[config.mk]
export PLATFORM = asap7
export DESIGN_NAME = decode_stage_skid
export DESIGN_NICKNAME = d
export VERILOG_FILES = /design/src/rtl/alu_pkg.sv /design/src/rtl/decode_stage_skid.sv
export SDC_FILE = /design/constraint.sdc
export NUM_CORES = 1
export LEC_CHECK = 0
export ABC_AREA = 1
export ABC_CLOCK_PERIOD_IN_PS = 580
export BUFFER_PORTS_ARGS = -buffer_cell BUFx2_ASAP7_75t_R
export CORE_MARGIN = 0.75
export CORE_UTILIZATION = 50
export CORNER = WC
export CTS_CLUSTER_DIAMETER = 5
export DETAILED_ROUTE_END_ITERATION = 8
export PLACE_DENSITY = 0.74
export REMOVE_ABC_BUFFERS = 1
export SYNTH_ARGS = -nofsm -noshare
export SYNTH_HDL_FRONTEND = slang
export SYNTH_SLANG_ARGS = --single-unit
[constraint.sdc]
# times in ps, capacitances in fF
create_clock -name clk -period 580 [get_ports clk]
set_input_delay 29 -clock clk [delete_from_list [all_inputs] [get_ports clk]]
set_output_delay 29 -clock clk [all_outputs]
set_load 1 [all_outputs]
[src/rtl/alu_pkg.sv]
// Package: alu_pkg
// Shared ALU control word consumed by the ALU stage and produced by the decode stage.
//   pre_x_en/pre_x_sub, pre_y_en/pre_y_sub : pre-adder enable / subtract per lane
//   mul_x_en/mul_x_sel, mul_y_en/mul_y_sel : multiplier enable / operand select per lane
//   post_en/post_sub                       : post-adder enable / subtract
package alu_pkg;

  typedef struct packed {
    logic       pre_x_en;
    logic       pre_x_sub;
    logic       pre_y_en;
    logic       pre_y_sub;
    logic       mul_x_en;
    logic [2:0] mul_x_sel;
    logic       mul_y_en;
    logic [2:0] mul_y_sel;
    logic       post_en;
    logic       post_sub;
  } alu_ctrl_t;

endpackage

[src/rtl/decode_stage_skid.sv]
// Module: decode_stage_skid
// Decode stage between RX and the ALU. Decodes the opcode into an ALU control word,
// routes operands onto the X/Y lanes (optional x1<->y1 swap) and hands the result to
// the ALU through a 2-entry skid buffer, so the stage sustains one command per cycle
// while rx_ready_out stays a pure register output.
// Ports:
//   clk, rst                 clock, asynchronous active-high reset
//   rx_valid_in/rx_ready_out RX handshake (ready is registered)
//   op [OPW-1:0]             opcode in [3:0]; op[4] = lane swap when OPW>4
//   a1,a2,b1,b2              operands from RX
//   cmd_valid_out/cmd_ready_in  ALU handshake
//   ctrl, x0,x1,y0,y1        command to the ALU, driven from the main entry only
//   issue_cnt [CNT_W-1:0]    commands handed to the ALU, wraps
module decode_stage_skid #(
  parameter int unsigned WIDTH     = 4,
  parameter int unsigned OPW       = 4,
  parameter int unsigned DROP_NOOP = 1,
  parameter int unsigned CNT_W     = 8
) (
  input  logic               clk,
  input  logic               rst,
  input  logic               rx_valid_in,
  output logic               rx_ready_out,
  input  logic [OPW-1:0]     op,
  input  logic [WIDTH-1:0]   a1,
  input  logic [WIDTH-1:0]   a2,
  input  logic [WIDTH-1:0]   b1,
  input  logic [WIDTH-1:0]   b2,
  output logic               cmd_valid_out,
  input  logic               cmd_ready_in,
  output alu_pkg::alu_ctrl_t ctrl,
  output logic [WIDTH-1:0]   x0,
  output logic [WIDTH-1:0]   x1,
  output logic [WIDTH-1:0]   y0,
  output logic [WIDTH-1:0]   y1,
  output logic [CNT_W-1:0]   issue_cnt
);

  import alu_pkg::*;

  typedef enum logic [3:0] {
    OP_NOOP   = 4'h0,
    OP_DOT2   = 4'h1,
    OP_WSUM   = 4'h2,
    OP_PROJU  = 4'h3,
    OP_SUMSQ  = 4'h4,
    OP_SCSUM  = 4'h5,
    OP_VADD2  = 4'h6,
    OP_VSUB2  = 4'h7,
    OP_DIFF2  = 4'h8,
    OP_DET2   = 4'h9,
    OP_DIFFSQ = 4'hA,
    OP_DIST2  = 4'hB,
    OP_POLY   = 4'hC,
    OP_SCMUL  = 4'hD,
    OP_LERPX  = 4'hE,
    OP_LERPY  = 4'hF
  } opcode_t;

  typedef enum logic [1:0] {
    S_EMPTY = 2'd0,
    S_ONE   = 2'd1,
    S_FULL  = 2'd2
  } state_t;

  typedef struct packed {
    alu_ctrl_t        ctrl;
    logic [WIDTH-1:0] x0;
    logic [WIDTH-1:0] x1;
    logic [WIDTH-1:0] y0;
    logic [WIDTH-1:0] y1;
  } entry_t;

  state_t    state_q, state_n;
  entry_t    main_q, skid_q;
  entry_t    dec_entry;
  alu_ctrl_t dec_ctrl;
  opcode_t   opcode;
  logic      rx_ready_q;
  logic      swap;
  logic      drop_noop;
  logic      accept, load, issue;
  logic      main_ld_new, main_ld_skid, skid_ld;
  logic      op_unused;

  // Upper opcode bits beyond the swap flag carry no meaning here.
  assign op_unused = ^op;

  generate
    if (OPW > 4) begin : g_swap
      assign swap = op[4];
    end else begin : g_noswap
      assign swap = 1'b0;
    end
  endgenerate

  assign opcode = opcode_t'(op[3:0]);

  // ---------------------------------------------------------------------------
  // Opcode decode
  // ---------------------------------------------------------------------------
  always_comb begin
    dec_ctrl           = '0;
    dec_ctrl.mul_x_sel = 3'd1;
    dec_ctrl.mul_y_sel = 3'd1;
    case (opcode)
      OP_DOT2, OP_WSUM, OP_PROJU, OP_SUMSQ, OP_SCSUM: begin
        dec_ctrl.mul_x_en = 1'b1;
        dec_ctrl.mul_y_en = 1'b1;
        dec_ctrl.post_en  = 1'b1;
      end
      OP_VADD2, OP_VSUB2: begin
        dec_ctrl.pre_x_en  = 1'b1;
        dec_ctrl.pre_y_en  = 1'b1;
        dec_ctrl.pre_x_sub = (opcode == OP_VSUB2);
        dec_ctrl.pre_y_sub = (opcode == OP_VSUB2);
        dec_ctrl.mul_x_en  = 1'b1;
        dec_ctrl.mul_y_en  = 1'b1;
        dec_ctrl.mul_x_sel = 3'd4;
        dec_ctrl.mul_y_sel = 3'd4;
      end
      OP_DIFF2, OP_DET2, OP_DIFFSQ: begin
        dec_ctrl.mul_x_en = 1'b1;
        dec_ctrl.mul_y_en = 1'b1;
        dec_ctrl.post_en  = 1'b1;
        dec_ctrl.post_sub = 1'b1;
      end
      OP_DIST2: begin
        dec_ctrl.pre_x_en  = 1'b1;
        dec_ctrl.pre_y_en  = 1'b1;
        dec_ctrl.pre_x_sub = 1'b1;
        dec_ctrl.pre_y_sub = 1'b1;
        dec_ctrl.mul_x_en  = 1'b1;
        dec_ctrl.mul_y_en  = 1'b1;
        dec_ctrl.mul_x_sel = 3'd2;
        dec_ctrl.mul_y_sel = 3'd2;
        dec_ctrl.post_en   = 1'b1;
        dec_ctrl.post_sub  = 1'b1;
      end
      OP_POLY: begin
        dec_ctrl.pre_x_en = 1'b1;
        dec_ctrl.post_en  = 1'b1;
      end
      OP_SCMUL: begin
        dec_ctrl.mul_x_en = 1'b1;
        dec_ctrl.mul_y_en = 1'b1;
      end
      OP_LERPX: begin
        dec_ctrl.mul_x_en  = 1'b1;
        dec_ctrl.mul_x_sel = 3'd4;
        dec_ctrl.pre_y_en  = 1'b1;
        dec_ctrl.pre_y_sub = 1'b1;
        dec_ctrl.mul_y_en  = 1'b1;
        dec_ctrl.mul_y_sel = 3'd3;
        dec_ctrl.post_en   = 1'b1;
      end
      OP_LERPY: begin
        dec_ctrl.pre_x_en  = 1'b1;
        dec_ctrl.pre_x_sub = 1'b1;
        dec_ctrl.mul_x_en  = 1'b1;
        dec_ctrl.mul_x_sel = 3'd3;
        dec_ctrl.mul_y_en  = 1'b1;
        dec_ctrl.mul_y_sel = 3'd4;
        dec_ctrl.post_en   = 1'b1;
      end
      default: ;
    endcase
  end

  // Lane routing; the swap exchanges x1 and y1 so DET2 computes x0*y1 - y0*x1.
  always_comb begin
    dec_entry.ctrl = dec_ctrl;
    dec_entry.x0   = a1;
    dec_entry.y0   = b1;
    dec_entry.x1   = swap ? b2 : a2;
    dec_entry.y1   = swap ? a2 : b2;
  end

  // ---------------------------------------------------------------------------
  // Handshake and occupancy FSM
  // ---------------------------------------------------------------------------
  assign drop_noop = (DROP_NOOP != 0) && (opcode == OP_NOOP);
  assign accept    = rx_valid_in & rx_ready_q;
  // A dropped NOOP completes its handshake but never occupies an entry.
  assign load      = accept & ~drop_noop;
  assign issue     = cmd_valid_out & cmd_ready_in;

  always_comb begin
    state_n      = state_q;
    main_ld_new  = 1'b0;
    main_ld_skid = 1'b0;
    skid_ld      = 1'b0;
    case (state_q)
      S_EMPTY: begin
        if (load) begin
          state_n     = S_ONE;
          main_ld_new = 1'b1;
        end
      end
      S_ONE: begin
        case ({issue, load})
          2'b11: main_ld_new = 1'b1;
          2'b01: begin
            state_n = S_FULL;
            skid_ld = 1'b1;
          end
          2'b10: state_n = S_EMPTY;
          default: ;
        endcase
      end
      S_FULL: begin
        // rx_ready_out is low here, so no new instruction can arrive.
        if (issue) begin
          state_n      = S_ONE;
          main_ld_skid = 1'b1;
        end
      end
      default: state_n = S_EMPTY;
    endcase
  end

  always_ff @(posedge clk or posedge rst) begin
    if (rst) begin
      state_q    <= S_EMPTY;
      rx_ready_q <= 1'b1;
    end else begin
      state_q    <= state_n;
      // Registered copy of "skid entry free" for the next cycle.
      rx_ready_q <= (state_n != S_FULL);
    end
  end

  always_ff @(posedge clk or posedge rst) begin
    if (rst) begin
      main_q    <= '0;
      skid_q    <= '0;
      issue_cnt <= '0;
    end else begin
      if (main_ld_new) begin
        main_q <= dec_entry;
      end else if (main_ld_skid) begin
        main_q <= skid_q;
      end
      if (skid_ld) begin
        skid_q <= dec_entry;
      end
      if (issue) begin
        issue_cnt <= issue_cnt + CNT_W'(1);
      end
    end
  end

  assign rx_ready_out  = rx_ready_q;
  assign cmd_valid_out = (state_q != S_EMPTY);
  assign ctrl          = main_q.ctrl;
  assign x0            = main_q.x0;
  assign x1            = main_q.x1;
  assign y0            = main_q.y0;
  assign y1            = main_q.y1;

endmodule

## After elaboration in Yosys (flattened, before gate mapping)

Index checks and enable logic that the tools add are counted.

| operators by class | value |
|---|---|
| add/subtract/negate cells | 1 |
| eq/ne operators | 21 |
| multiplexer cells | 21 |
| bitwise operators | 4 |
| reductions and logical operators | 13 |

Operators with widths:

| cell | number |
|---|---|
| 30-bit two-way mux | 2 |
| 4-bit == test (second input constant) | 8 |
| 3-bit one-hot mux with 3 select lines | 2 |
| 4-bit by 3-bit == test with 1-bit output (second input constant) | 4 |
| 14-bit OR reduction | 1 |
| 12-bit OR reduction | 1 |
| 1-bit two-way mux | 10 |
| 8-bit by 1-bit adder with 8-bit output (second input constant) | 1 |
| 4-bit by 2-bit == test with 1-bit output (second input constant) | 2 |
| 2-bit one-hot mux with 2 select lines | 2 |
| 2-bit == test (second input constant) | 3 |
| 2-bit one-hot mux with 3 select lines | 1 |
| 2-bit OR reduction | 3 |
| 3-bit OR reduction | 2 |
| 5-bit OR reduction | 1 |
| 2-bit by 1-bit == test with 1-bit output (second input constant) | 2 |
| 4-bit by 1-bit == test with 1-bit output (second input constant) | 1 |
| 4-bit logical NOT | 1 |
| 2-bit two-way mux | 2 |
| 1-bit one-hot mux with 2 select lines | 2 |
| 2-bit nonzero test | 2 |
| 4-bit OR reduction | 1 |
| 1-bit AND | 3 |
| 2-bit logical NOT | 1 |
| 2 further kinds | 2 |

| word-level totals | value |
|---|---|
| flip-flop bits (word level) | 70 |
| output and inout bits | 40 |

## Depth between registers and ports, before layout

Gate-level depths: netlist (run 1).

| depth | value |
|---|---|
| word-level depth | 7 |
| gate-level depth with buffers | 8 |
| depth with buffers taken out | 7 |

## Worst setup path after synthesis (run 1)

OpenSTA, ideal clock, no wires.

| timing path | value |
|---|---|
| path kind | register to register |
| from | register state_q[0] |
| to | register main_q (netlist bit ctrl[0]) |
| setup time | 36.5 ps |
| arrival time | 329.6 ps |
| required time | 543.5 ps |
| path slack | 213.9 ps |
| stages on the path, launching flop included | 8 |
| path buffers | 2 |
| path through | DFFASRHQNx1 INVx1 NOR2x1 BUFx2 BUFx2 AND3x1 AOI21x1 NAND2x1 |

| on the way | value |
|---|---|
| word-level cells in the longest chain between the ends | 6 |
| elaborated cells on any way between the ends | 12 |

Ends and longest elaborated chain:

| what | line | RTL |
|---|---|---|
| start: declaration | decode_stage_skid.sv:74 | `state_t state_q, state_n;` |
| start signal: assignment | decode_stage_skid.sv:227 | `state_q <= state_n;` |
| 2-bit nonzero test | decode_stage_skid.sv:254 | `assign cmd_valid_out = (state_q != S_EMPTY);` |
| 1-bit AND | decode_stage_skid.sv:186 | `assign issue = cmd_valid_out & cmd_ready_in;` |
| 2-bit == test | decode_stage_skid.sv:201 | `case ({issue, load})` |
| 1-bit two-way mux | decode_stage_skid.sv:201 |  |
| 1-bit one-hot mux with 2 select lines | decode_stage_skid.sv:193 | `case (state_q)` |
| 30-bit two-way mux or 2-bit nonzero test (tied branches) | - |  |
| end signal: assignment | decode_stage_skid.sv:240 | `main_q <= dec_entry;` |
| end signal: assignment | decode_stage_skid.sv:242 | `main_q <= skid_q;` |
| end: declaration | decode_stage_skid.sv:75 | `entry_t main_q, skid_q;` |

Parallel ways exist; a longest one is shown, timed or not.
A chain may end at the register's enable or synchronous reset.

## Worst setup path in the final report (run 1)

| timing path | value |
|---|---|
| from | register state_q[1] |
| to | register main_q (netlist bit ctrl[2]) |

Same word-level chain as after synthesis.

==> results of run 1 <==
[logic make-up after synthesis]
kind of cell	Yosys count	synth area share, %
and+or+nand+nor	158	25.9
buffers and inverters	109	11.2
AOI/OAI and AO/OA	75	15.5
DFF	69	46.0
xor gates and xnor gates	5	1.41
other	1	0.0769
[layout by cell type (no fill, tap or decap), drive strengths merged]
cell,synthesis,final
BUF,22,122
INV,87,91
NAND2,82,82
DFFASRHQN,69,69
TIEHI,1,69
AOI21,55,55
NOR2,41,41
AND3,32,32
OAI21,16,16
XOR2,5,5
AND2,2,2
AO21,2,2
AOI211,1,1
AOI22,1,1
NOR3,1,1
[registers in the layout, summed over array words and instances, names as in the netlist]
register,cells
rx_ready_out,1
skid_q,29
x1,4
issue_cnt,8
ctrl,13
state_q,2
y0,4
y1,4
x0,4
[area by class of cell]
class / count / share of cell area [%]
inverters: 87 / 5.54
flip-flops and latches: 69 / 37.5
multi-input cells: 238 / 34.8
clock buffers: 12 / 2.15
clock inverters: 4 / 0.481
well taps: 78 / 3.26
repair buffers: 110 / 11.9
tie cells: 69 / 4.33
[how the worst max path moves through the flow]
stage,end,slack (ps)
6_report,ctrl[2]$_DFFE_PP0P_,136
5_1_grt,ctrl[2]$_DFFE_PP0P_,114
4_1_cts,ctrl[2]$_DFFE_PP0P_,136
3_5_place_dp,ctrl[6]$_DFFE_PP0P_,141
3_3_place_gp,x0[1]$_DFFE_PP0P_,154
2_1_floorplan,rx_ready_out$_DFF_PP1_,5
[worst register-to-register path: stages (launching register included)]
cell and delay (ps):
DFFASRHQNx1 126, OAI21x1 32, INVx1 37, AOI21x1 70, BUFx5 96, NAND2x1 32
NAND2x1 23
[stage by stage]
| step | instance area [um2] | worst slack, ps | total power, mW |
|---|---|---|---|
| after floorplan | 57.3 | 4.77 | 0.343 |
| after global placement | 65.1 | 154 | 0.388 |
| after detailed placement | 65.1 | 141 | 0.392 |
| after CTS | 69.8 | 136 | 0.475 |
| after global routing | 69.8 | 114 | 0.492 |
| final | 69.8 | 136 | 0.471 |
[power by group through the flow]
stage,combinational (mW),sequential (mW),clock [mW]
2_1_floorplan,0.137,0.205,0
3_3_place_gp,0.181,0.207,0
3_5_place_dp,0.183,0.208,0
4_1_cts,0.188,0.205,0.0819
5_1_grt,0.199,0.208,0.0855
6_report,0.186,0.205,0.0806
[metal layers]
metal	GRT usage (%)	part of all wire, %	wire (um)	vias up
M1	-	-	-	1519
M2	19.1	38	372	2147
M3	17.8	51	498	193
M4	2.39	7.3	72	49
M5	3.68	4.3	42	0
M6	0	0	0	0
M7	0	0	0	-
==> summary.md, run 1 <==
| Metric | Value |
|---|---|
| Largest net degree at the start of global routing | 46 |
| Setup tns final | 0 ps |
| Inst Count DP | between 600 and 700 |
| Initial Utilization | between 50 and 60% |
| DRC | 0 |
| Die Span Y | ~12 um |
| Reg clk slew, reported paths | 33 ps |
| First-pass DRT Iterations | 4 |
| Max-slew headroom | about 33% |
| RSZ-0062 raised after global routing | false |
| Final non-filler cell total | ~670 |
| # diodes | 0 |
| Cells after Synth | about 420 |
| Buf+Inv Stages, Crit Path | 2 |
| Post-layout minimum cycle time | approximately 440 ps |
| Die Footprint | 148 um2 |
| Gpl congestion | between 0.5 and 0.6 |
| Finish-stage setup viols | 0 |
| Combined area of the multi-input logic cells | ~24 um2 |
| Sw Ratio | between 30% and 40% |
| Cell family with most CP delay | buffers and inverters |
| Final hold violations | 0 |
| Max cap viols | 0 |
| Clock power frac | between 10% and 20% |
| Crit-path cells | OAI21x1 -> INVx1 -> AOI21x1 -> BUFx5 -> NAND2x1 -> NAND2x1 |
| Yosys top cell area share | a little under half |
| Crit-path slowest cell | DFFASRHQNx1 |
| Via density | between 5 and 6 |
| FF/Latch Area | roughly 26 um2 |
| CTS sink cnt | between 60 and 70 |
| NetSw | ~0.17 mW |
| Worst reg2reg endpoint | ctrl[2]$_DFFE_PP0P_ |
| Max Root-Sink Buffers | 2 |
| Pwr Density | 6760 nW/um2 |
| Port-buffer cells | 63 |
| Status | complete, no violations |
| Antenna viol nets, final | 0 |
| WP data required | around 640 ps |
| Avg WL per Cell | around 1.5 um |
| Cell area after synthesis | ~57 um2 |
| CTS tree | done |
| Seq/Total Area, Yosys | 46.0% |
| Most frequent cell after synthesis | INVx1 |
| Postcts setup bufs | 0 |
| Fmax | 2250 MHz |
| Count of cell types in the netlist | 23 |
| CP Class | flip-flop to flip-flop |
| Die W | 12.2 um |
| CP Launch Point | state_q[1]$_DFF_PP0_ |
| Number of nets in the layout | 608 |
| Final hold slack | roughly 9.9 ps |
| Core Area | between 100 and 150 um2 |
| Synth area leaders | DFFASRHQNx1 (46%), NAND2x1 (12%), AOI21x1 (11%), INVx1 (6.5%), NOR2x1 (5.1%) |
| Register bit count reported by yosys | 69 |
| Final core area utilization | 62.3% |
| GRT Total Usage | under 10% |
| Worst skew pair latency | around 91 ps |
| Worst path depth | 6 |
| Worst-margin pin slew | roughly 210 ps |
| WP data arrival | 504 ps |
| Gate power share | slightly below 40% |
| Slowest Stage Delay on Critical Path | 126 ps |
| Period utilization | 76.6% |
| Cell taking the most area after synthesis | DFFASRHQNx1 |
| P_leak | roughly 630 nW |
| Final WL | 986 um |
| Cell Int Power | about 0.30 mW |
| Number of global-route vias before repair | slightly below 4000 |
| Warnings, synthesis | 1 |
| Post-synth top cells | INVx1 (85), NAND2x1 (76), DFFASRHQNx1 (69) |
| FFs w/ async S/R, synth | between 90% and 100% |
| Overflow after GRT | 0 |
| CTS-repair resized insts | 0 |
| Htree depth | 3 |
| First-pass GRT wire length | approximately 1700 um |
| Ys flop type | DFFASRHQNx1 |
| Drt first-iter violations | 26 |
| Hold Buf Count CTS | 38 |
| HPWL Detailed | 694 um |
| Most common cell on crit path | NAND2x1 |
| Critical R2R Launch | state_q[1]$_DFF_PP0_ |
| Clock Skews | ~5.5 ps |
| Synth Area per Inst | roughly 0.14 um2 |
| Hold EP | skid_q[18]$_DFFE_PP0P_ |
| Reg2Reg Setup Slack | about 140 ps |
| I/O Pins | 64 |
| Worst min path class | input port to flip-flop |
| Filler instances | 614 |
| Reg2Reg Depth | 6 |
| HP Start | op[2] |
| CP Launch Type | flip-flop |
| Hold depth | 4 |
| CTS Buf Count | 9 |
| VDD IR-drop max | approximately 2.9 mV |
| Root Buffer | BUFx4 |
| Sequential fraction of design power | 43.5% |
| Num rows | 39 |
| Crit Path Max Fanout | 24 |
| Share of layout cells above drive strength 1 | between 20% and 30% |
| Via Count | about 4000 |
| Slew Limit Fails | 0 |
| CP endpoint kind | flip-flop |
| Syn-to-layout area delta | 22.6% |
Note: power is estimated with default switching activity, not from simulation.
==> run 2: changes to the inputs <==
Settings changed: ABC_AREA 1 to 0, ABC_CLOCK_PERIOD_IN_PS 580 to 415.
Clock period 580 ps to 415 ps, I/O delays scaled along.
==> run 2 against run 1 <==
Net effect:
- global-route usage grew 0.23 points
- sequential cell count is the same
- largest power group unchanged
- first-iteration DRC count grew to 5.2 times the previous value
- area after synthesis shrank 12%
- hold slack lost 3.4 ps
- largest cell class unchanged
- via count shrank 6.1%
- critical endpoint is now issue_cnt[7]$_DFFE_PP0P_
- setup slack lost 130 ps
==> summary.md, run 2 <==
| Metric | Value |
|---|---|
| Filler instances | 519 (was 614) |
| I/O Pins | 64 (unchanged) |
| Core Area | 97.1 um2 (was 112 um2) |
| Post-Layout Inst Area | 64.0 um2 (was 69.8 um2) |
| Cell area after synthesis | 50.3 um2 (was 56.9 um2) |
| CTS Buf Count | 9 (unchanged) |
| Slowest Stage Delay on Critical Path | 122 ps (was 126 ps) |
| DRC | 0 (unchanged) |
| Wire length on M2 | 353 um (was 372 um) |
| Antenna viol nets, final | 0 (unchanged) |
| First-pass DRT Iterations | 6 (was 4) |
| CP endpoint kind | flip-flop (unchanged) |
| RSZ-0062 raised after global routing | true (was false) |
| Max reg flops | 29 (unchanged) |
| Die W | 11.5 um (was 12.2 um) |
| Highest-count cells in the layout ignoring fill and taps | BUFx2 (124), DFFASRHQNx1 (69), TIEHIx1 (69) (was BUFx2 (103), INVx1 (84), NAND2x1 (76)) |
| Overflow after GRT | 0 (unchanged) |
| Combined area of the multi-input logic cells | 19.4 um2 (was 24.3 um2) |
| Seq/Total Area, Yosys | 52.0% (was 46.0%) |
| Port-buffer cells | 63 (unchanged) |
| Clock Skews | 9.68 ps (was 5.51 ps) |
| Die Footprint | 133 um2 (was 148 um2) |
| Gpl congestion | 0.542 (was 0.549) |
| VDD IR-drop max | 3.98 mV (was 2.85 mV) |
| Max-slew headroom | 43.7% (was 33.4%) |
| Hold depth | 4 (unchanged) |
| Register bit count reported by yosys | 69 (unchanged) |
| Largest net degree at the start of global routing | 39 (was 46) |
| M4 GRT Util | 2.27% (was 2.39%) |
| Pwr Density | 10600 nW/um2 (was 6760 nW/um2) |
| Number of nets in the layout | 537 (was 608) |
| Share of layout cells above drive strength 1 | 45.3% (was 25.6%) |
| Final core area utilization | 65.9% (was 62.3%) |
| Period utilization | 98.2% (was 76.6%) |
| Warnings, synthesis | 1 (unchanged) |
| CP Launch Point | state_q[0]$_DFF_PP0_ (was state_q[1]$_DFF_PP0_) |
| Fmax | 2450 MHz (was 2250 MHz) |
| Commonest non-fill, non-tap cell in the layout | BUFx2 (unchanged) |
| HP Start | rx_valid_in (was op[2]) |
| Hold EP | state_q[0]$_DFF_PP0_ (was skid_q[18]$_DFFE_PP0P_) |
| Placed Area | 59.6 um2 (was 65.1 um2) |
| CP Launch Type | flip-flop (unchanged) |
| Reg clk slew, reported paths | 50 ps (was 33 ps) |
| GR Layer Usage M3 | 18.0% (was 17.8%) |
| Avg WL per Cell | 1.59 um (was 1.48 um) |
| Synth area leaders | DFFASRHQNx1 (52%), AO221x2 (6.4%), INVx1 (5.7%), OA21x2 (4.9%), AND2x2 (3.8%) (was DFFASRHQNx1 (46%), NAND2x1 (12%), AOI21x1 (11%), INVx1 (6.5%), NOR2x1 (5.1%)) |
| Reg2Reg Depth | 4 (was 6) |
| M3 routed WL | 462 um (was 498 um) |
| Initial Utilization | 51.8% (was 50.8%) |
| Final hold violations | 0 (unchanged) |
| Ys flop type | DFFASRHQNx1 (unchanged) |
| Synth Area per Inst | 0.151 um2 (was 0.136 um2) |
| FF/Latch Area | 26.2 um2 (unchanged) |
| WP data arrival | 474 ps (was 504 ps) |
| Cells after Synth | 333 (was 417) |
| Most frequent cell after synthesis | DFFASRHQNx1 (was INVx1) |
| Crit-path slowest cell | DFFASRHQNx1 (unchanged) |
| Htree depth | 3 (unchanged) |
| Via Count | 3670 (was 3908) |
| Worst min path class | input port to flip-flop (unchanged) |
| Worst reg2reg endpoint | issue_cnt[7]$_DFFE_PP0P_ (was ctrl[2]$_DFFE_PP0P_) |
| P_leak | 575 nW (was 625 nW) |
| Status | complete, no violations (unchanged) |
| Worst skew pair latency | 93 ps (was 91 ps) |
| Reg2Reg Setup Slack | 8 ps (was 136 ps) |
| Num rows | 36 (was 39) |
| Crit Path Max Fanout | 5 (was 24) |
| Gr busiest metal | M2 (unchanged) |
| Crit-path cells | AND2x2 -> OR5x1 -> OR4x1 -> XNOR2x2 (was OAI21x1 -> INVx1 -> AOI21x1 -> BUFx5 -> NAND2x1 -> NAND2x1) |
| GRT Total Usage | 8.96% (was 8.73%) |
| Buf+Inv Stages, Crit Path | 0 (was 2) |
| CTS tree | done (unchanged) |
| Drt first-iter violations | 135 (was 26) |
| First-pass GRT wire length | 1590 um (was 1700 um) |
| Root Buffer | BUFx2 (was BUFx4) |
| Finish-stage setup viols | 0 (unchanged) |
| FFs w/ async S/R, synth | 100% (unchanged) |
| Most flops, register | skid_q (unchanged) |
| Worst-margin pin slew | 180 ps (was 213 ps) |
| M2 Track Usage GR | 20.9% (was 19.1%) |
| Post-synth top cells | DFFASRHQNx1 (69), INVx1 (66), OA21x2 (24) (was INVx1 (85), NAND2x1 (76), DFFASRHQNx1 (69)) |
| HPWL Detailed | 632 um (was 694 um) |
| Cell family with most CP delay | simple AND/OR/NAND/NOR gates (was buffers and inverters) |
| Post-layout minimum cycle time | 407 ps (was 444 ps) |
| Die Span Y | 11.5 um (was 12.2 um) |
| # diodes | 0 (unchanged) |
| Slew Limit Fails | 0 (unchanged) |
| CTS sink cnt | 69 (unchanged) |
| Via density | 6.24 (was 5.86) |
| M4 Routed Length | 88 um (was 72 um) |
| Max Root-Sink Buffers | 2 (unchanged) |
| Number of global-route vias before repair | 3545 (was 3848) |
| Max cap viols | 0 (unchanged) |
| CP Class | flip-flop to flip-flop (unchanged) |
| Cell taking the most area after synthesis | DFFASRHQNx1 (unchanged) |
| Yosys top cell area share | 52.0% (was 46.0%) |
| Final WL | 934 um (was 986 um) |
| Count of cell types in the netlist | 29 (was 23) |
| Syn-to-layout area delta | 27.3% (was 22.6%) |
| Critical R2R Launch | state_q[0]$_DFF_PP0_ (was state_q[1]$_DFF_PP0_) |
| WP data required | 481 ps (was 640 ps) |
run 2: cell types whose count changed in the layout (fill, tap and decap cells not counted), sizes merged, moves of 18 or more:
cell,delta
AND2,+20
AO221,+28
INV,-25
AOI21,-51
AND3,-27
NAND2,-75
OA21,+24
NOR2,-18
OR2,+19
run 2: kinds of logic (layout without fill, tap and decap cells):
| family | count (synthesis) | count (layout) | share of synthesized area (%) |
|---|---|---|---|
| buffers and inverters | 85 | 200 | 9.39 |
| and+or+nand+nor | 92 | 92 | 17.4 |
| AOI/OAI and AO/OA | 79 | 79 | 18.9 |
| other | 1 | 69 | 0.0870 |
| xor gates and xnor gates | 7 | 7 | 2.23 |
| DFF | 69 | 69 | 52.0 |
run 2: repair_timing:
action,in CTS,in global routing
setup buffers,1,1
gates cloned,0,0
hold buffers,37,0
pin swaps,0,8
setup endpoints to repair,1,23
resized for setup,0,2
endpoints found under the hold margin,72,0
run 2: metrics by stage:
stage	hold slack [ps]	total power, mW	setup WS [ps]	setup TNS, ps	std cells
final	6.53	0.678	7.64	0	588
after global routing	0.400	0.705	-4.41	-4.45	588
after floorplan	9.69	0.498	-27.9	-587	382
after global placement	58.1	0.577	12.0	0	535
after CTS	2.11	0.680	0.638	0	587
after detailed placement	58.8	0.580	6.01	0	535
run 2: where the power goes:
| part | switching, mW | leakage [nW] | total, mW | internal (mW) |
|---|---|---|---|---|
| Clock | 0.0491 | 24.5 | 0.0963 | 0.0472 |
| Combinational | 0.124 | 383 | 0.287 | 0.162 |
| Sequential | 0.0339 | 167 | 0.294 | 0.260 |
| Total | 0.207 | 575 | 0.678 | 0.470 |
run 2: worst reg2reg max path, delay by kind of cell, from the launching register on:
kind                      cells  stage delay (ps)
DFF                           1              122
and+or+nand+nor               3              213
xor gates and xnor gates      1               46
run 2: area by class of cell:
| class | instances | area share, % |
|---|---|---|
| Clock buffer | 14 | 2.32 |
| Tie cell | 69 | 4.72 |
| Sequential cell | 69 | 40.9 |
| Multi-Input combinational cell | 178 | 30.3 |
| Inverter | 66 | 4.56 |
| Tap cell | 72 | 3.28 |
| Timing Repair Buffer | 120 | 14.0 |
run 2: how the worst max path moves through the flow:
stage                               end  slack [ps]  cells after the start
6_report       issue_cnt[7]$_DFFE_PP0P_           8                      4
2_1_floorplan    rx_ready_out$_DFF_PP1_         -28                      1
4_1_cts        issue_cnt[7]$_DFFE_PP0P_         0.6                      4
3_5_place_dp   issue_cnt[7]$_DFFE_PP0P_           6                      4
5_1_grt        issue_cnt[7]$_DFFE_PP0P_          -4                      4
3_3_place_gp   issue_cnt[7]$_DFFE_PP0P_          12                      4
run 2: routing by layer:
metal	share of wire, %	up-vias
M2	38	2028
M5	3.2	0
M6	0	0
M3	49	220
M4	9.4	44
M7	0	-
M1	-	1378
==> run 3: changes to the inputs <==
==> constraint.sdc (replaced) <==
# times in ps, capacitances in fF
create_clock -name clk -period 415 [get_ports clk]
set_input_delay 83 -clock clk [delete_from_list [all_inputs] [get_ports clk]]
set_output_delay 83 -clock clk [all_outputs]
set_load 1 [all_outputs]
==> run 3 against run 2 <==
Net effect:
- routed wire length rose by 2.5%
- cell area down 3.2%
- critical path type unchanged
- non-clock buffer count down 30
==> summary.md, run 3 (synthesized netlist as in run 2, its figures left out) <==
| Metric | Value |
|---|---|
| GR Layer Usage M3 | 18.5% (was 18.0%) |
| Total power | 0.671 mW (was 0.678 mW) |
| WP data arrival | 467 ps (was 474 ps) |
| M4 GRT Util | 2.51% (was 2.27%) |
| Filler instances | 534 (was 519) |
| Finish-stage setup viols | 0 (unchanged) |
| Die W | 11.5 um (unchanged) |
| HPWL Detailed | 704 um (was 632 um) |
| Number of nets in the layout | 507 (was 537) |
| Core Area | 97.1 um2 (unchanged) |
| Gate power share | 42.9% (was 42.4%) |
| Worst skew pair latency | 94 ps (was 93 ps) |
| Status | complete, no violations (unchanged) |
| Most flops, register | skid_q (unchanged) |
| DRC | 0 (unchanged) |
| Max Root-Sink Buffers | 2 (unchanged) |
| Gr busiest metal | M2 (unchanged) |
| Root Buffer | BUFx2 (unchanged) |
| Final worst slack | 14.7 ps (was 7.64 ps) |
| Hold Buf Count CTS | 0 (was 37) |
| Slowest Stage Delay on Critical Path | 125 ps (was 122 ps) |
| M3 routed WL | 484 um (was 462 um) |
| Slew Limit Fails | 0 (unchanged) |
| Number of global-route vias before repair | 3384 (was 3545) |
| Num rows | 36 (unchanged) |
| First-pass DRT Iterations | 4 (was 6) |
| Buf+Inv Stages, Crit Path | 0 (unchanged) |
| WP data required | 482 ps (was 481 ps) |
| Critical R2R Launch | state_q[0]$_DFF_PP0_ (unchanged) |
| I/O Pins | 64 (unchanged) |
| CTS tree | done (unchanged) |
| Share of layout cells above drive strength 1 | 42.0% (was 45.3%) |
| Port-buffer cells | 63 (unchanged) |
| # diodes | 0 (unchanged) |
| P_leak | 554 nW (was 575 nW) |
| Commonest non-fill, non-tap cell in the layout | BUFx2 (unchanged) |
| CP endpoint kind | flip-flop (unchanged) |
| Reg clk slew, reported paths | 46 ps (was 50 ps) |
| First-pass GRT wire length | 1580 um (was 1590 um) |
| Fmax | 2500 MHz (was 2450 MHz) |
| Post-Layout Inst Area | 62.0 um2 (was 64.0 um2) |
| Final non-filler cell total | 558 (was 588) |
| M4 Routed Length | 83 um (was 88 um) |
| Crit-path cells | AND2x2 -> OR5x1 -> OR4x1 -> XNOR2x2 (unchanged) |
| Final hold violations | 0 (unchanged) |
| Drt first-iter violations | 94 (was 135) |
| VDD IR-drop max | 3.71 mV (was 3.98 mV) |
| HP Start | cmd_ready_in (was rx_valid_in) |
| CP Launch Point | state_q[0]$_DFF_PP0_ (unchanged) |
| CP Launch Type | flip-flop (unchanged) |
| Initial Utilization | 51.8% (unchanged) |
| Antenna viol nets, final | 0 (unchanged) |
| Htree depth | 3 (unchanged) |
| Sequential fraction of design power | 44.0% (was 43.4%) |
| Syn-to-layout area delta | 23.2% (was 27.3%) |
| Max-slew headroom | 49.8% (was 43.7%) |
| Die Footprint | 133 um2 (unchanged) |
| CTS sink cnt | 69 (unchanged) |
| CTS Buf Count | 9 (unchanged) |
| Pwr Density | 10800 nW/um2 (was 10600 nW/um2) |
| Crit-path slowest cell | DFFASRHQNx1 (unchanged) |
| Clock power frac | 13.1% (was 14.2%) |
| Crit Path Max Fanout | 5 (unchanged) |
| Final WL | 957 um (was 934 um) |
| NetSw | 0.209 mW (was 0.207 mW) |
| Worst-margin pin slew | 161 ps (was 180 ps) |
| Inst Count DP | 543 (was 535) |
| Sw Ratio | 31.1% (was 30.6%) |
| Cell family with most CP delay | simple AND/OR/NAND/NOR gates (unchanged) |
| Post-layout minimum cycle time | 400 ps (was 407 ps) |
| Placed Area | 60.6 um2 (was 59.6 um2) |
| Via density | 6.23 (was 6.24) |
| Gpl congestion | 0.550 (was 0.542) |
| Max reg flops | 29 (unchanged) |
| RSZ-0062 raised after global routing | false (was true) |
| Overflow after GRT | 0 (unchanged) |
| Largest net degree at the start of global routing | 35 (was 39) |
| Avg WL per Cell | 1.72 um (was 1.59 um) |
| Wire length on M2 | 352 um (was 353 um) |
| Clock Skews | 9.19 ps (was 9.68 ps) |
| M2 Track Usage GR | 20.3% (was 20.9%) |
| Via Count | 3475 (was 3670) |
| Period utilization | 96.5% (was 98.2%) |
| Die Span Y | 11.5 um (unchanged) |
| GRT Total Usage | 9.10% (was 8.96%) |
| Max cap viols | 0 (unchanged) |
| CP Class | flip-flop to flip-flop (unchanged) |
| Highest-count cells in the layout ignoring fill and taps | BUFx2 (87), DFFASRHQNx1 (69), TIEHIx1 (69) (was BUFx2 (124), DFFASRHQNx1 (69), TIEHIx1 (69)) |
| Worst min path class | input port to flip-flop (unchanged) |
| Place WS | 7.71 ps (was 6.01 ps) |
| Cell Int Power | 0.462 mW (was 0.470 mW) |
run 3: changes by cell type in the layout (fill, tap and decap cells not counted), moves of 2 or more:
cell	delta
BUFx6f	+3
BUFx10	-2
BUFx3	+3
BUFx2	-37
run 3: cell type report:
type                    count  area, um2  share of cell area [%]
multi-input cells         178       19.4                    31.2
clock inverters             1     0.0729                   0.118
clock buffers              13       1.25                    2.02
flip-flops and latches     69       26.2                    42.2
repair buffers             90       7.07                    11.4
inverters                  66       2.93                    4.73
tie cells                  69       3.02                    4.87
well taps                  72       2.10                    3.39
run 3: repair_timing:
item	in CTS	in global routing
setup buffers	0	1
setup endpoints to repair	0	1
resized for setup	0	1
run 3: power groups by stage:
stage | Sequential [mW] | Clock [mW] | Combinational, mW
5_1_grt | 0.300 | 0.0945 | 0.305
4_1_cts | 0.296 | 0.0890 | 0.289
2_1_floorplan | 0.297 | 0 | 0.201
3_5_place_dp | 0.301 | 0 | 0.288
3_3_place_gp | 0.299 | 0 | 0.284
6_report | 0.295 | 0.0881 | 0.288
run 3: worst reg2reg max path, stage by stage, from the launching register on:
cell,delay (ps)
DFFASRHQNx1,125
AND2x2,55
OR5x1,86
OR4x1,64
XNOR2x2,45
run 3: routing by layer:
layer | share of wire (%) | vias to the layer above
M4 | 8.7 | 44
M2 | 37 | 1905
M7 | 0 | -
M5 | 3.9 | 0
M1 | - | 1318
M6 | 0 | 0
M3 | 51 | 208
run 3: final timing paths:
check | to | slack [ps] | depth (start not counted)
max | issue_cnt[7]$_DFFE_PP0P_ | 15 | 4
min | state_q[1]$_DFF_PP0_ | 16 | 2
max reg2reg | issue_cnt[7]$_DFFE_PP0P_ | 15 | 4
min reg2reg | skid_q[22]$_DFFE_PP0P_ | 86 | 1
max in group asynchronous | ctrl[10]$_DFFE_PP0P_ | 263 | 3
min in group asynchronous | issue_cnt[6]$_DFFE_PP0P_ | 20 | 2
run 3: per-stage QoR:
stage	TNS (ps)	utilization, %	hold slack [ps]
after global routing	0	63.8	5.40
after CTS	0	63.7	12.4
after floorplan	-697	-	71.9
after global placement	0	62.4	85.1
final	0	63.8	16.5
after detailed placement	0	62.4	86.6
